[src/rtl/block_serial_subtractor.sv]
// block_serial_subtractor
//   Multi-cycle subtractor: diff = a - b - bin (mod 2^WIDTH), one BLOCK-bit
//   slice per clock. Each slice evaluates both borrow-in candidates in
//   parallel and the running borrow picks one, as in a carry-select stage.
//
// Ports
//   clk   : rising-edge clock
//   rst   : synchronous active-high reset
//   start : request, only looked at while not busy (IDLE or DONE)
//   a, b  : minuend / subtrahend, latched on the accepting edge
//   bin   : borrow-in, latched on the accepting edge
//   busy  : high while slices are being processed
//   done  : one-cycle pulse when diff/bout/ovf are valid
//   diff  : a - b - bin modulo 2^WIDTH
//   bout  : borrow-out (unsigned a < b + bin)
//   ovf   : signed overflow of the subtraction
module block_serial_subtractor #(
  parameter int WIDTH = 16,
  parameter int BLOCK = 4
) (
  input  logic             clk,
  input  logic             rst,
  input  logic             start,
  input  logic [WIDTH-1:0] a,
  input  logic [WIDTH-1:0] b,
  input  logic             bin,
  output logic             busy,
  output logic             done,
  output logic [WIDTH-1:0] diff,
  output logic             bout,
  output logic             ovf
);

  localparam int NBLK  = WIDTH / BLOCK;
  localparam int CNT_W = (NBLK > 1) ? $clog2(NBLK) : 1;
  localparam logic [CNT_W-1:0] LAST_CNT = CNT_W'(NBLK - 1);

  typedef enum logic [1:0] {S_IDLE, S_RUN, S_DONE} state_t;

  // Returns {borrow, difference} of x - y - bi over one slice.
  function automatic logic [BLOCK:0] blk_sub(input logic [BLOCK-1:0] x,
                                             input logic [BLOCK-1:0] y,
                                             input logic             bi);
    return {1'b0, x} - {1'b0, y} - {{BLOCK{1'b0}}, bi};
  endfunction

  // Signed overflow: operands differ in sign and result sign differs from a.
  function automatic logic ovf_calc(input logic [WIDTH-1:0] x,
                                    input logic [WIDTH-1:0] y,
                                    input logic [WIDTH-1:0] d);
    return (x[WIDTH-1] ^ y[WIDTH-1]) & (d[WIDTH-1] ^ x[WIDTH-1]);
  endfunction

  state_t           r_state;
  state_t           w_state_next;
  logic [CNT_W-1:0] r_cnt;
  logic [WIDTH-1:0] r_a;
  logic [WIDTH-1:0] r_b;
  logic             r_borrow;
  logic [WIDTH-1:0] r_diff;
  logic             r_bout;
  logic             r_ovf;
  logic             r_busy;
  logic             r_done;

  logic             w_accept;
  logic             w_last;
  logic [BLOCK-1:0] w_ablk;
  logic [BLOCK-1:0] w_bblk;
  logic [BLOCK:0]   w_d0;
  logic [BLOCK:0]   w_d1;
  logic [BLOCK:0]   w_sel;
  logic [WIDTH-1:0] w_diff_next;

  // Accept start only when not processing; DONE also accepts for back-to-back.
  assign w_accept = start && (r_state != S_RUN);
  assign w_last   = (r_cnt == LAST_CNT);

  // Slice selection from the latched operands.
  always_comb begin
    w_ablk = '0;
    w_bblk = '0;
    for (int k = 0; k < NBLK; k++) begin
      if (r_cnt == CNT_W'(k)) begin
        w_ablk = r_a[k*BLOCK +: BLOCK];
        w_bblk = r_b[k*BLOCK +: BLOCK];
      end
    end
  end

  // Both borrow-in candidates in parallel; running borrow selects.
  assign w_d0  = blk_sub(w_ablk, w_bblk, 1'b0);
  assign w_d1  = blk_sub(w_ablk, w_bblk, 1'b1);
  assign w_sel = r_borrow ? w_d1 : w_d0;

  // Diff with the current slice merged in, so ovf sees the complete result
  // on the final slice.
  always_comb begin
    w_diff_next = r_diff;
    for (int k = 0; k < NBLK; k++) begin
      if (r_cnt == CNT_W'(k)) begin
        w_diff_next[k*BLOCK +: BLOCK] = w_sel[BLOCK-1:0];
      end
    end
  end

  always_comb begin
    w_state_next = r_state;
    case (r_state)
      S_IDLE:  if (start) w_state_next = S_RUN;
      S_RUN:   if (w_last) w_state_next = S_DONE;
      S_DONE:  w_state_next = start ? S_RUN : S_IDLE;
      default: w_state_next = S_IDLE;
    endcase
  end

  // Control state; busy/done are registered from the next state.
  always_ff @(posedge clk) begin
    if (rst) begin
      r_state <= S_IDLE;
      r_busy  <= 1'b0;
      r_done  <= 1'b0;
    end else begin
      r_state <= w_state_next;
      r_busy  <= (w_state_next == S_RUN);
      r_done  <= (w_state_next == S_DONE);
    end
  end

  // Operand latch and slice datapath.
  always_ff @(posedge clk) begin
    if (rst) begin
      r_cnt    <= '0;
      r_a      <= '0;
      r_b      <= '0;
      r_borrow <= 1'b0;
      r_diff   <= '0;
      r_bout   <= 1'b0;
      r_ovf    <= 1'b0;
    end else if (w_accept) begin
      r_a      <= a;
      r_b      <= b;
      r_borrow <= bin;
      r_cnt    <= '0;
    end else if (r_state == S_RUN) begin
      r_diff   <= w_diff_next;
      r_borrow <= w_sel[BLOCK];
      if (w_last) begin
        r_cnt  <= '0;
        r_bout <= w_sel[BLOCK];
        r_ovf  <= ovf_calc(r_a, r_b, w_diff_next);
      end else begin
        r_cnt  <= r_cnt + CNT_W'(1);
      end
    end
  end

  assign busy = r_busy;
  assign done = r_done;
  assign diff = r_diff;
  assign bout = r_bout;
  assign ovf  = r_ovf;

endmodule

[config.mk]
export PLATFORM = asap7
export DESIGN_NAME = block_serial_subtractor
export DESIGN_NICKNAME = d
export VERILOG_FILES = /design/src/rtl/block_serial_subtractor.sv
export SDC_FILE = /design/constraint.sdc
export NUM_CORES = 1
export LEC_CHECK = 0
export BUFFER_PORTS_ARGS = -buffer_cell BUFx2_ASAP7_75t_R
export CAP_MARGIN = 20
export CORE_MARGIN = 1
export CORE_UTILIZATION = 33
export CORNER = TC
export DETAILED_ROUTE_END_ITERATION = 12
export GPL_TIMING_DRIVEN = 0
export PLACE_DENSITY = 0.58
export SYNTH_ARGS = -nofsm -noshare
export SYNTH_HDL_FRONTEND = slang
export SYNTH_SLANG_ARGS = --single-unit
[constraint.sdc]
# times in ps, capacitances in fF
create_clock -name clk -period 480 [get_ports clk]
set_clock_uncertainty 20 [all_clocks]
set_input_delay 48 -clock clk [delete_from_list [all_inputs] [get_ports clk]]
set_output_delay 48 -clock clk [all_outputs]
set_load 5 [all_outputs]
==> flow_summary.ini, run 1 <==
[status]
status = completed

[synthesis]
synth_fa_ha_area_share_pct = 1.04
synth_compound_area_share_pct = 31.1
syn_avg_cell_area_um2 = 0.134
ys_ff_latch = 55
synth_area_um2 = 39.4
yosysWarnings = 1
yosysSeqAreaShare_pct = 40.7
synthCells = 295
synth_simple_gate_area_share_pct = 18.2
synth_comb_area_leader = compound AO/OA/AOI/OAI gates
synth.distinct_cells = 28
synth-xor-area-share_pct = 0.814
synth_nets = 333

[route]
vias_per_cell = 6.09
dr_total_vias = 2867
first_iter_violations = 48
antenna_left = 0
post-route-drc-count = 0
wl_per_cell_um = 1.72
firstDrtPassIters = 3
routed_wl_um = 812

[die]
ios = 56
start_util_pct = 33.6
die_h_um = 12.9
die_area_um2 = 167
core_um2 = 117
die_x_um = 12.9
rows = 40

[placed_design]
place_congestion = 0.536
dp_hpwl_um = 616
port_buffers = 54
pre_cts_slack_ps = 13.8

[hold_path]
hold_path_depth = 3
hold_path_startpoint = rst
worstHoldPathType = input pin to register
hold_end = r_cnt[0]

[flow_run]
cap_viol_max_count = 0

[clock_network]
cts_buffer_depth = 2
htree_levels = 2
clk_pin_slew_worst_paths_ps = 29
cts_tree = built
cts.sinks = 55
cts_resized = 0
numCtsBuffers = 5
clk_latency_ps = 58
cts-root-buf = BUFx4

[worst_setup_path]
crit_fanout = 10
r2r_slack_ps = 35
worstSetupPathType = register to register
r2r_end = ovf
crit_path_cell_trace = BUFx6f -> INVx4 -> AO211x2 -> OA211x2 -> NOR2x1 -> OR3x1 -> AND2x2 -> FAx1 -> BUFx3 -> OR3x1 -> AO221x1 -> OA211x2
reg2reg_from = r_cnt[1]
slowest_delay_ps = 67
end_kind = register
rr_worst_depth = 12
crit_path_start_kind = register
cp.arrival_ps = 482
required_ps = 517
critPathSlowestCell = DFFHQNx1

[pwr]
comb_power_share_pct = 28.1
intPower_w = 0.000222
pwr-share-clk_pct = 23.2
swShare_pct = 29.2
power_density_nw_per_um2 = 6400
p_leak_nw = 41.7
p_seq_share_pct = 48.7
power_switching_w = 0.0000915
ir_drop_mv = 2.60

[sta]
slew_violations = 0
setup_viol = 0
finalCriticalPeriod_ps = 445
worstMarginPinSlew_ps = 108
setup_slack_ps = 34.8
max_freq_mhz = 2250
hold_viol_final = 0
relSlewSlack_pct = 66.4
post-route-period-util_pct = 92.8
rsz0062_at_grt = false
finalSetupTns_ps = 0

[layout]
antenna_cells = 0
drive_gt1_share_pct = 52.4
final_common_cell = BUFx2
fill_cells = 600
syn_to_final_growth_pct = 24.4
final_nets = 428
mostFrequentLayoutCells = BUFx2 (107), OA211x2 (61), DFFHQNx1 (55)

[grt]
grt_pass1_wl_mm = 1.31
grt_pass1_vias = 2850
grt.total_usage_pct = 6.10
grt_max_degree = 16
gr-total-overflow = 0
==> area by class of cell <==
cell class | count | area [um2] | share of cell area, %
Multi-Input combinational cell | 184 | 20.1 | 41.1
Inverter | 35 | 1.59 | 3.24
Clock buffer | 8 | 0.860 | 1.75
Timing Repair Buffer | 88 | 6.43 | 13.1
Sequential cell | 55 | 16.0 | 32.7
Buffer | 21 | 1.63 | 3.33
Tap cell | 80 | 2.33 | 4.76
==> sequential cells by signal, indices dropped and copies added, names as in the netlist <==
signal and count:
r_b 16, r_cnt 2, ovf 1, r_state 2, r_borrow 1, r_a 16
bout 1, diff 16
==> power groups by stage <==
| stage | combinational, W | sequential, W | clock, W |
|---|---|---|---|
| finish | 0.0000883 | 0.000153 | 0.0000728 |
| global route | 0.0000930 | 0.000153 | 0.0000782 |
| CTS | 0.0000872 | 0.000153 | 0.0000744 |
| detailed placement | 0.0000826 | 0.000159 | 0 |
| global placement | 0.0000822 | 0.000159 | 0 |
| floorplan | 0.0000677 | 0.000158 | 0 |
==> cell usage after synthesis <==
| master | instances | area share (%) |
|---|---|---|
| OA211x2 | 61 | 18 |
| DFFHQNx1 | 55 | 41 |
| NAND2x1 | 48 | 11 |
| INVx1 | 33 | 3.7 |
| AO21x1 | 18 | 4.0 |
| BUFx2 | 18 | 3.3 |
| AND2x2 | 10 | 2.2 |
| NOR2x1 | 9 | 2.0 |
| OR3x1 | 7 | 1.6 |
| AO211x2 | 6 | 3.6 |
| AOI211x1 | 4 | 1.8 |
| OA21x2 | 3 | 0.78 |
| OAI21x1 | 3 | 0.89 |
| AOI21x1 | 2 | 0.59 |
| BUFx3 | 2 | 0.44 |
| FAx1 | 2 | 1.0 |
| OR2x2 | 2 | 0.44 |
| XOR2x2 | 2 | 0.81 |
| AND2x4 | 1 | 0.37 |
| AND3x1 | 1 | 0.22 |
| AO221x1 | 1 | 0.37 |
| AO31x2 | 1 | 0.59 |
| AOI221x1 | 1 | 0.52 |
| BUFx6f | 1 | 0.37 |
| INVx2 | 1 | 0.15 |
| INVx4 | 1 | 0.22 |
| NAND3x1 | 1 | 0.41 |
| OR5x1 | 1 | 0.30 |
==> what timing repair did <==
item / in CTS / in global routing
hold endpoints to repair: 36 / 0
setup buffers: 0 / 1
hold buffers: 33 / 0
endpoints found under the setup margin: 0 / 3
==> worst max path at each step <==
stage	from	end	slack [ps]	cells past startpoint
6_report	r_cnt[1]	ovf	35	12
3_3_place_gp	r_cnt[1]	ovf	14	11
4_1_cts	r_cnt[1]	ovf	9	11
5_1_grt	r_cnt[1]	ovf	24	12
2_1_floorplan	r_cnt[1]	ovf	38	11
3_5_place_dp	r_cnt[1]	ovf	14	11
==> cell families after synthesis <==
group / Yosys count
AO/OA/AOI/OAI: 100
XOR/XNOR: 2
adder cells (fa/ha/maj): 2
buffers and inverters: 56
flip-flops: 55
AND/OR/NAND/NOR: 80
==> per-layer routing <==
metal | wire length, um | global-route usage, % | share of wire [%] | up-vias
M6 | 0 | 0 | 0 | 0
M2 | 343 | 14.0 | 42 | 1531
M3 | 389 | 12.1 | 48 | 109
M7 | 0 | 0 | 0 | -
M1 | - | - | - | 1202
M5 | 17 | 1.22 | 2.1 | 0
M4 | 61 | 2.41 | 7.5 | 25
==> metrics by stage <==
stage / cell area, um2 / hold WS [ps] / util [%] / total power [W] / instances
floorplan: 39.4 / 38.5 / - / 0.000225 / 295
global placement: 45.7 / 43.3 / 39.0 / 0.000241 / 429
detailed placement: 45.7 / 42.6 / 39.0 / 0.000241 / 429
CTS: 48.9 / 3.60 / 41.8 / 0.000314 / 470
global route: 49.0 / 3.36 / 41.8 / 0.000324 / 471
finish: 49.0 / 3.86 / 41.8 / 0.000314 / 471
==> worst max-delay path: cells and delay by family, from the launching register on <==
family          cells  cell delay, ps
simple gates        4             108
fa+ha+maj           1              44
flops               1              67
buf+inv             3              73
compound gates      4             129
Note: power is estimated with default switching activity, not from simulation.
==> inputs of run 2 (changes only) <==
--- a/config.mk
+++ b/config.mk
@@ -7,12 +7,15 @@
 export LEC_CHECK = 0
 export BUFFER_PORTS_ARGS = -buffer_cell BUFx2_ASAP7_75t_R
 export CAP_MARGIN = 20
+export CELL_PAD_IN_SITES_DETAIL_PLACEMENT = 1
+export CELL_PAD_IN_SITES_GLOBAL_PLACEMENT = 2
 export CORE_MARGIN = 1
-export CORE_UTILIZATION = 33
+export CORE_UTILIZATION = 36
 export CORNER = TC
 export DETAILED_ROUTE_END_ITERATION = 12
 export GPL_TIMING_DRIVEN = 0
-export PLACE_DENSITY = 0.58
+export PLACE_DENSITY = 0.84
+export SLEW_MARGIN = 10
 export SYNTH_ARGS = -nofsm -noshare
 export SYNTH_HDL_FRONTEND = slang
 export SYNTH_SLANG_ARGS = --single-unit
==> flow_summary.ini, run 2 (synthesized netlist as in run 1, its figures left out) <==
[status]
status = completed

[pwr]
pwr-share-clk_pct = 21.2
p_leak_nw = 41.5
comb_power_share_pct = 29.0
power_w = 0.000306
power_density_nw_per_um2 = 6270
p_seq_share_pct = 49.8
swShare_pct = 30.3
intPower_w = 0.000213
ir_drop_mv = 2.04
power_switching_w = 0.0000927

[sta]
slew_violations = 0
worstMarginPinSlew_ps = 110
setup_slack_ps = 17.7
hold_viol_final = 0
post-route-period-util_pct = 96.3
relSlewSlack_pct = 65.7
rsz0062_at_grt = false
setup_viol = 0
max_freq_mhz = 2160
finalCriticalPeriod_ps = 462
finalSetupTns_ps = 0

[route]
first_iter_violations = 53
post-route-drc-count = 0
antenna_left = 0
dr_total_vias = 2887
wl_per_cell_um = 1.84
firstDrtPassIters = 2
routed_wl_um = 861
vias_per_cell = 6.18

[worst_setup_path]
crit_path_start_kind = register
end_kind = register
reg2reg_from = r_cnt[1]
cp-startpoint = r_cnt[1]
cp.arrival_ps = 504
worstSetupPathType = register to register
crit_fanout = 10
required_ps = 522

[layout]
final_common_cell = BUFx2
mostFrequentLayoutCells = BUFx2 (111), OA211x2 (61), DFFHQNx1 (55)
final-seq-area_um2 = 16.0
multi_input_area_um2 = 20.1
syn_to_final_growth_pct = 23.9
drive_gt1_share_pct = 52.4
finalNonFillerCells = 467
final_nets = 429
fill_cells = 734
antenna_cells = 0

[die]
start_util_pct = 36.9
rows = 38
die_x_um = 12.5
die_h_um = 12.5
die_area_um2 = 155
ios = 56
core_um2 = 107

[clock_network]
cts_tree = built
cts_buffer_depth = 2
cts.sinks = 55
numCtsBuffers = 5
htree_levels = 2
cts-root-buf = BUFx2
clk_pin_slew_worst_paths_ps = 47
clk_latency_ps = 60
cts_resized = 0

[grt]
grt_max_degree = 16
grt.total_usage_pct = 6.96
grt_pass1_vias = 2898
grt_pass1_wl_mm = 1.37
gr-total-overflow = 0

[placed_design]
port_buffers = 54
place_congestion = 0.533
pre_cts_slack_ps = 12.1
dp_cells = 425
dp_hpwl_um = 633

[hold_path]
worstHoldPathType = input pin to register
hold_path_startpoint = bin

[flow_run]
cap_viol_max_count = 0
-- run 2: cell count changes in the layout (fill, tap and decap cells not counted) --
cell / before / now
BUFx2: 107 / 111
BUFx4: 5 / 0
BUFx4f: 0 / 1
-- run 2: timing repair --
action / CTS / global route
setup buffers: 0 / 1
hold endpoints to repair: 36 / 2
setup endpoints to repair: 0 / 4
hold buffers: 33 / 1
-- run 2: worst paths after layout --
path / to / slack (ps) / depth (start not counted)
setup / recovery: ovf / 18 / 12
hold / removal: r_borrow / 6 / 4
setup reg to reg: ovf / 18 / 12
hold reg to reg: bout / 45 / 1
-- run 2: final cells by class --
| class | count | area share, % |
|---|---|---|
| multi-input combinational | 184 | 41.3 |
| sequential | 55 | 32.9 |
| timing repair buffer | 89 | 13.3 |
| tap | 76 | 4.54 |
| buffer | 21 | 3.35 |
| inverter | 35 | 3.26 |
| clock buffer | 7 | 1.40 |
-- run 2: through the flow --
stage | cell area, um2 | utilization, % | hold WS, ps
2_1_floorplan | 39.4 | - | 38.5
3_3_place_gp | 45.6 | 42.6 | 42.7
3_5_place_dp | 45.6 | 42.6 | 45.6
4_1_cts | 48.7 | 45.5 | 0.140
5_1_grt | 48.8 | 45.7 | 4.22
6_report | 48.8 | 45.7 | 6.19
-- run 2: worst max-delay path: stages, from the launching register on --
cell      delay, ps
DFFHQNx1         71
BUFx6f           31
INVx4            16
AO211x2          31
OA211x2          33
NOR2x1           20
OR3x1            31
AND2x2           23
FAx1             56
BUFx3            32
OR3x1            34
AO221x1          31
OA211x2          35
-- run 2: power by group through the flow --
stage	Combinational [W]	Sequential, W	Clock (W)
6_report	0.0000889	0.000152	0.0000649
5_1_grt	0.0000937	0.000153	0.0000699
4_1_cts	0.0000875	0.000152	0.0000660
3_5_place_dp	0.0000828	0.000159	0
3_3_place_gp	0.0000823	0.000158	0
2_1_floorplan	0.0000677	0.000158	0
-- run 2: per-layer routing --
metal  GRT usage, %  wire length [um]  vias to the layer above  part of all wire [%]
M4             2.62                64                       23                   7.4
M6                0                 0                        0                     0
M1                -                 -                     1203                     -
M3             14.3               415                      101                    48
M5             1.57                20                        0                   2.3
M7                0                 0                        -                     0
M2             15.4               360                     1560                    42
==> inputs of run 3 (changes only) <==
--- a/config.mk
+++ b/config.mk
@@ -10,11 +10,12 @@
 export CELL_PAD_IN_SITES_DETAIL_PLACEMENT = 1
 export CELL_PAD_IN_SITES_GLOBAL_PLACEMENT = 2
 export CORE_MARGIN = 1
-export CORE_UTILIZATION = 36
+export CORE_UTILIZATION = 37
 export CORNER = TC
+export CTS_BUF_LIST = BUFx2_ASAP7_75t_R
 export DETAILED_ROUTE_END_ITERATION = 12
 export GPL_TIMING_DRIVEN = 0
-export PLACE_DENSITY = 0.84
+export PLACE_DENSITY = 0.86
 export SLEW_MARGIN = 10
 export SYNTH_ARGS = -nofsm -noshare
 export SYNTH_HDL_FRONTEND = slang
==> flow_summary.ini, run 3 (synthesized netlist as in run 1, its figures left out) <==
[status]
status = completed

[route]
post-route-drc-count = 0
vias_per_cell = 6.27
first_iter_violations = 94
wl_per_cell_um = 1.83
firstDrtPassIters = 3
dr_total_vias = 2916
routed_wl_um = 851
m4WireLength_um = 64
antenna_left = 0
wl_m2_um = 348
wl_m3_um = 418

[worst_setup_path]
critPathSlowestCell = FAx1
crit_path_start_kind = register
crit_path_cell_trace = BUFx6f -> INVx4 -> AO211x2 -> OA211x2 -> NOR2x1 -> OR3x1 -> AND2x2 -> FAx1 -> BUFx3 -> OAI21x1 -> AND2x2 -> OA211x2
end_kind = register
cp.arrival_ps = 497
cp_num_buf_inv = 3
cp_top_family = simple AND/OR/NAND/NOR gates
crit_fanout = 10
required_ps = 508
cp-startpoint = r_cnt[1]
slowest_delay_ps = 73
worstSetupPathType = register to register
reg2reg_from = r_cnt[1]

[grt]
grt_pass1_wl_mm = 1.37
grt_max_degree = 15
gr-total-overflow = 0
grt.total_usage_pct = 6.92
grt_pass1_vias = 2947

[layout]
drive_gt1_share_pct = 52.4
antenna_cells = 0
syn_to_final_growth_pct = 23.3
final_common_cell = BUFx2
mostFrequentLayoutCells = BUFx2 (113), OA211x2 (61), DFFHQNx1 (55)
final_nets = 430
fin_area_um2 = 48.6
fill_cells = 719

[clock_network]
cts_tree = built
cts_resized = 0
clk_latency_ps = 59
htree_levels = 2
cts_buffer_depth = 2
clk_pin_slew_worst_paths_ps = 48
cts.sinks = 55
numCtsBuffers = 5
cts-root-buf = BUFx2

[placed_design]
place_congestion = 0.542
port_buffers = 54
post_dp_cell_area_um2 = 45.5
dp_hpwl_um = 638

[sta]
worstMarginPinSlew_ps = 112
hold_ws_ps = 6.74
post-route-period-util_pct = 97.7
hold_viol_final = 0
finalSetupTns_ps = 0
slew_violations = 0
rsz0062_at_grt = false
max_freq_mhz = 2130
setup_viol = 0
finalCriticalPeriod_ps = 469
relSlewSlack_pct = 64.9

[pwr]
comb_power_share_pct = 30.3
p_seq_share_pct = 51.5
power_switching_w = 0.0000926
power_w = 0.000296
p_leak_nw = 41.2
intPower_w = 0.000203
ir_drop_mv = 1.50
pwr-share-clk_pct = 18.2
swShare_pct = 31.3
power_density_nw_per_um2 = 6090

[die]
start_util_pct = 38.4
die_area_um2 = 152
ios = 56
die_x_um = 12.3
die_h_um = 12.3
core_um2 = 102
rows = 37

[hold_path]
worstHoldPathType = input pin to register
hold_path_startpoint = bin

[flow_run]
cap_viol_max_count = 0
run 3: path summary, 6_finish.rpt:
check | endpoint | slack (ps) | cells past startpoint
worst max register to register | diff[3] | 11 | 12
worst min register to register | bout | 43 | 1
worst max-delay path | diff[3] | 11 | 12
worst min-delay path | r_borrow | 7 | 4
run 3: final cells by class:
| type | count | area [um2] | area share [%] |
|---|---|---|---|
| Buffer | 21 | 1.63 | 3.36 |
| Clock buffer | 6 | 0.437 | 0.900 |
| Inverter | 35 | 1.59 | 3.27 |
| Multi-Input combinational cell | 184 | 20.1 | 41.5 |
| Sequential cell | 55 | 16.0 | 33.0 |
| Tap cell | 74 | 2.16 | 4.44 |
| Timing Repair Buffer | 90 | 6.58 | 13.5 |
run 3: tightest hold or removal path, cell delays in order:
cell,delay [ps]
BUFx2,16
NAND2x1,9
OA21x2,18
AOI211x1,15
run 3: stage by stage:
| step | std cells | worst slack, ps | utilization [%] |
|---|---|---|---|
| after floorplan | 295 | 38.4 | - |
| after global placement | 423 | 13.5 | 44.4 |
| after detailed placement | 423 | 10.2 | 44.4 |
| after CTS | 464 | 9.81 | 47.3 |
| after global routing | 465 | 1.12 | 47.4 |
| final | 465 | 11.0 | 47.4 |
run 3: metal layers:
layer | vias to the layer above | track usage (%) | part of all wire (%)
M6 | 0 | 0 | 0
M5 | 0 | 1.50 | 2.4
M2 | 1584 | 15.1 | 41
M3 | 104 | 14.6 | 49
M7 | - | 0 | 0
M4 | 24 | 2.41 | 7.5
M1 | 1204 | - | -
run 3: power by group through the flow:
stage | logic (W) | registers, W | clock network, W
CTS | 0.0000879 | 0.000152 | 0.0000540
global placement | 0.0000822 | 0.000159 | 0
floorplan | 0.0000677 | 0.000158 | 0
finish | 0.0000896 | 0.000152 | 0.0000538
detailed placement | 0.0000829 | 0.000159 | 0
global route | 0.0000939 | 0.000153 | 0.0000569
run 3: what timing repair did:
item | 4_1_cts | 5_1_grt
endpoints found under the hold margin | 36 | 0
endpoints found under the setup margin | 0 | 3
hold buffers | 35 | 0
setup buffers | 0 | 1
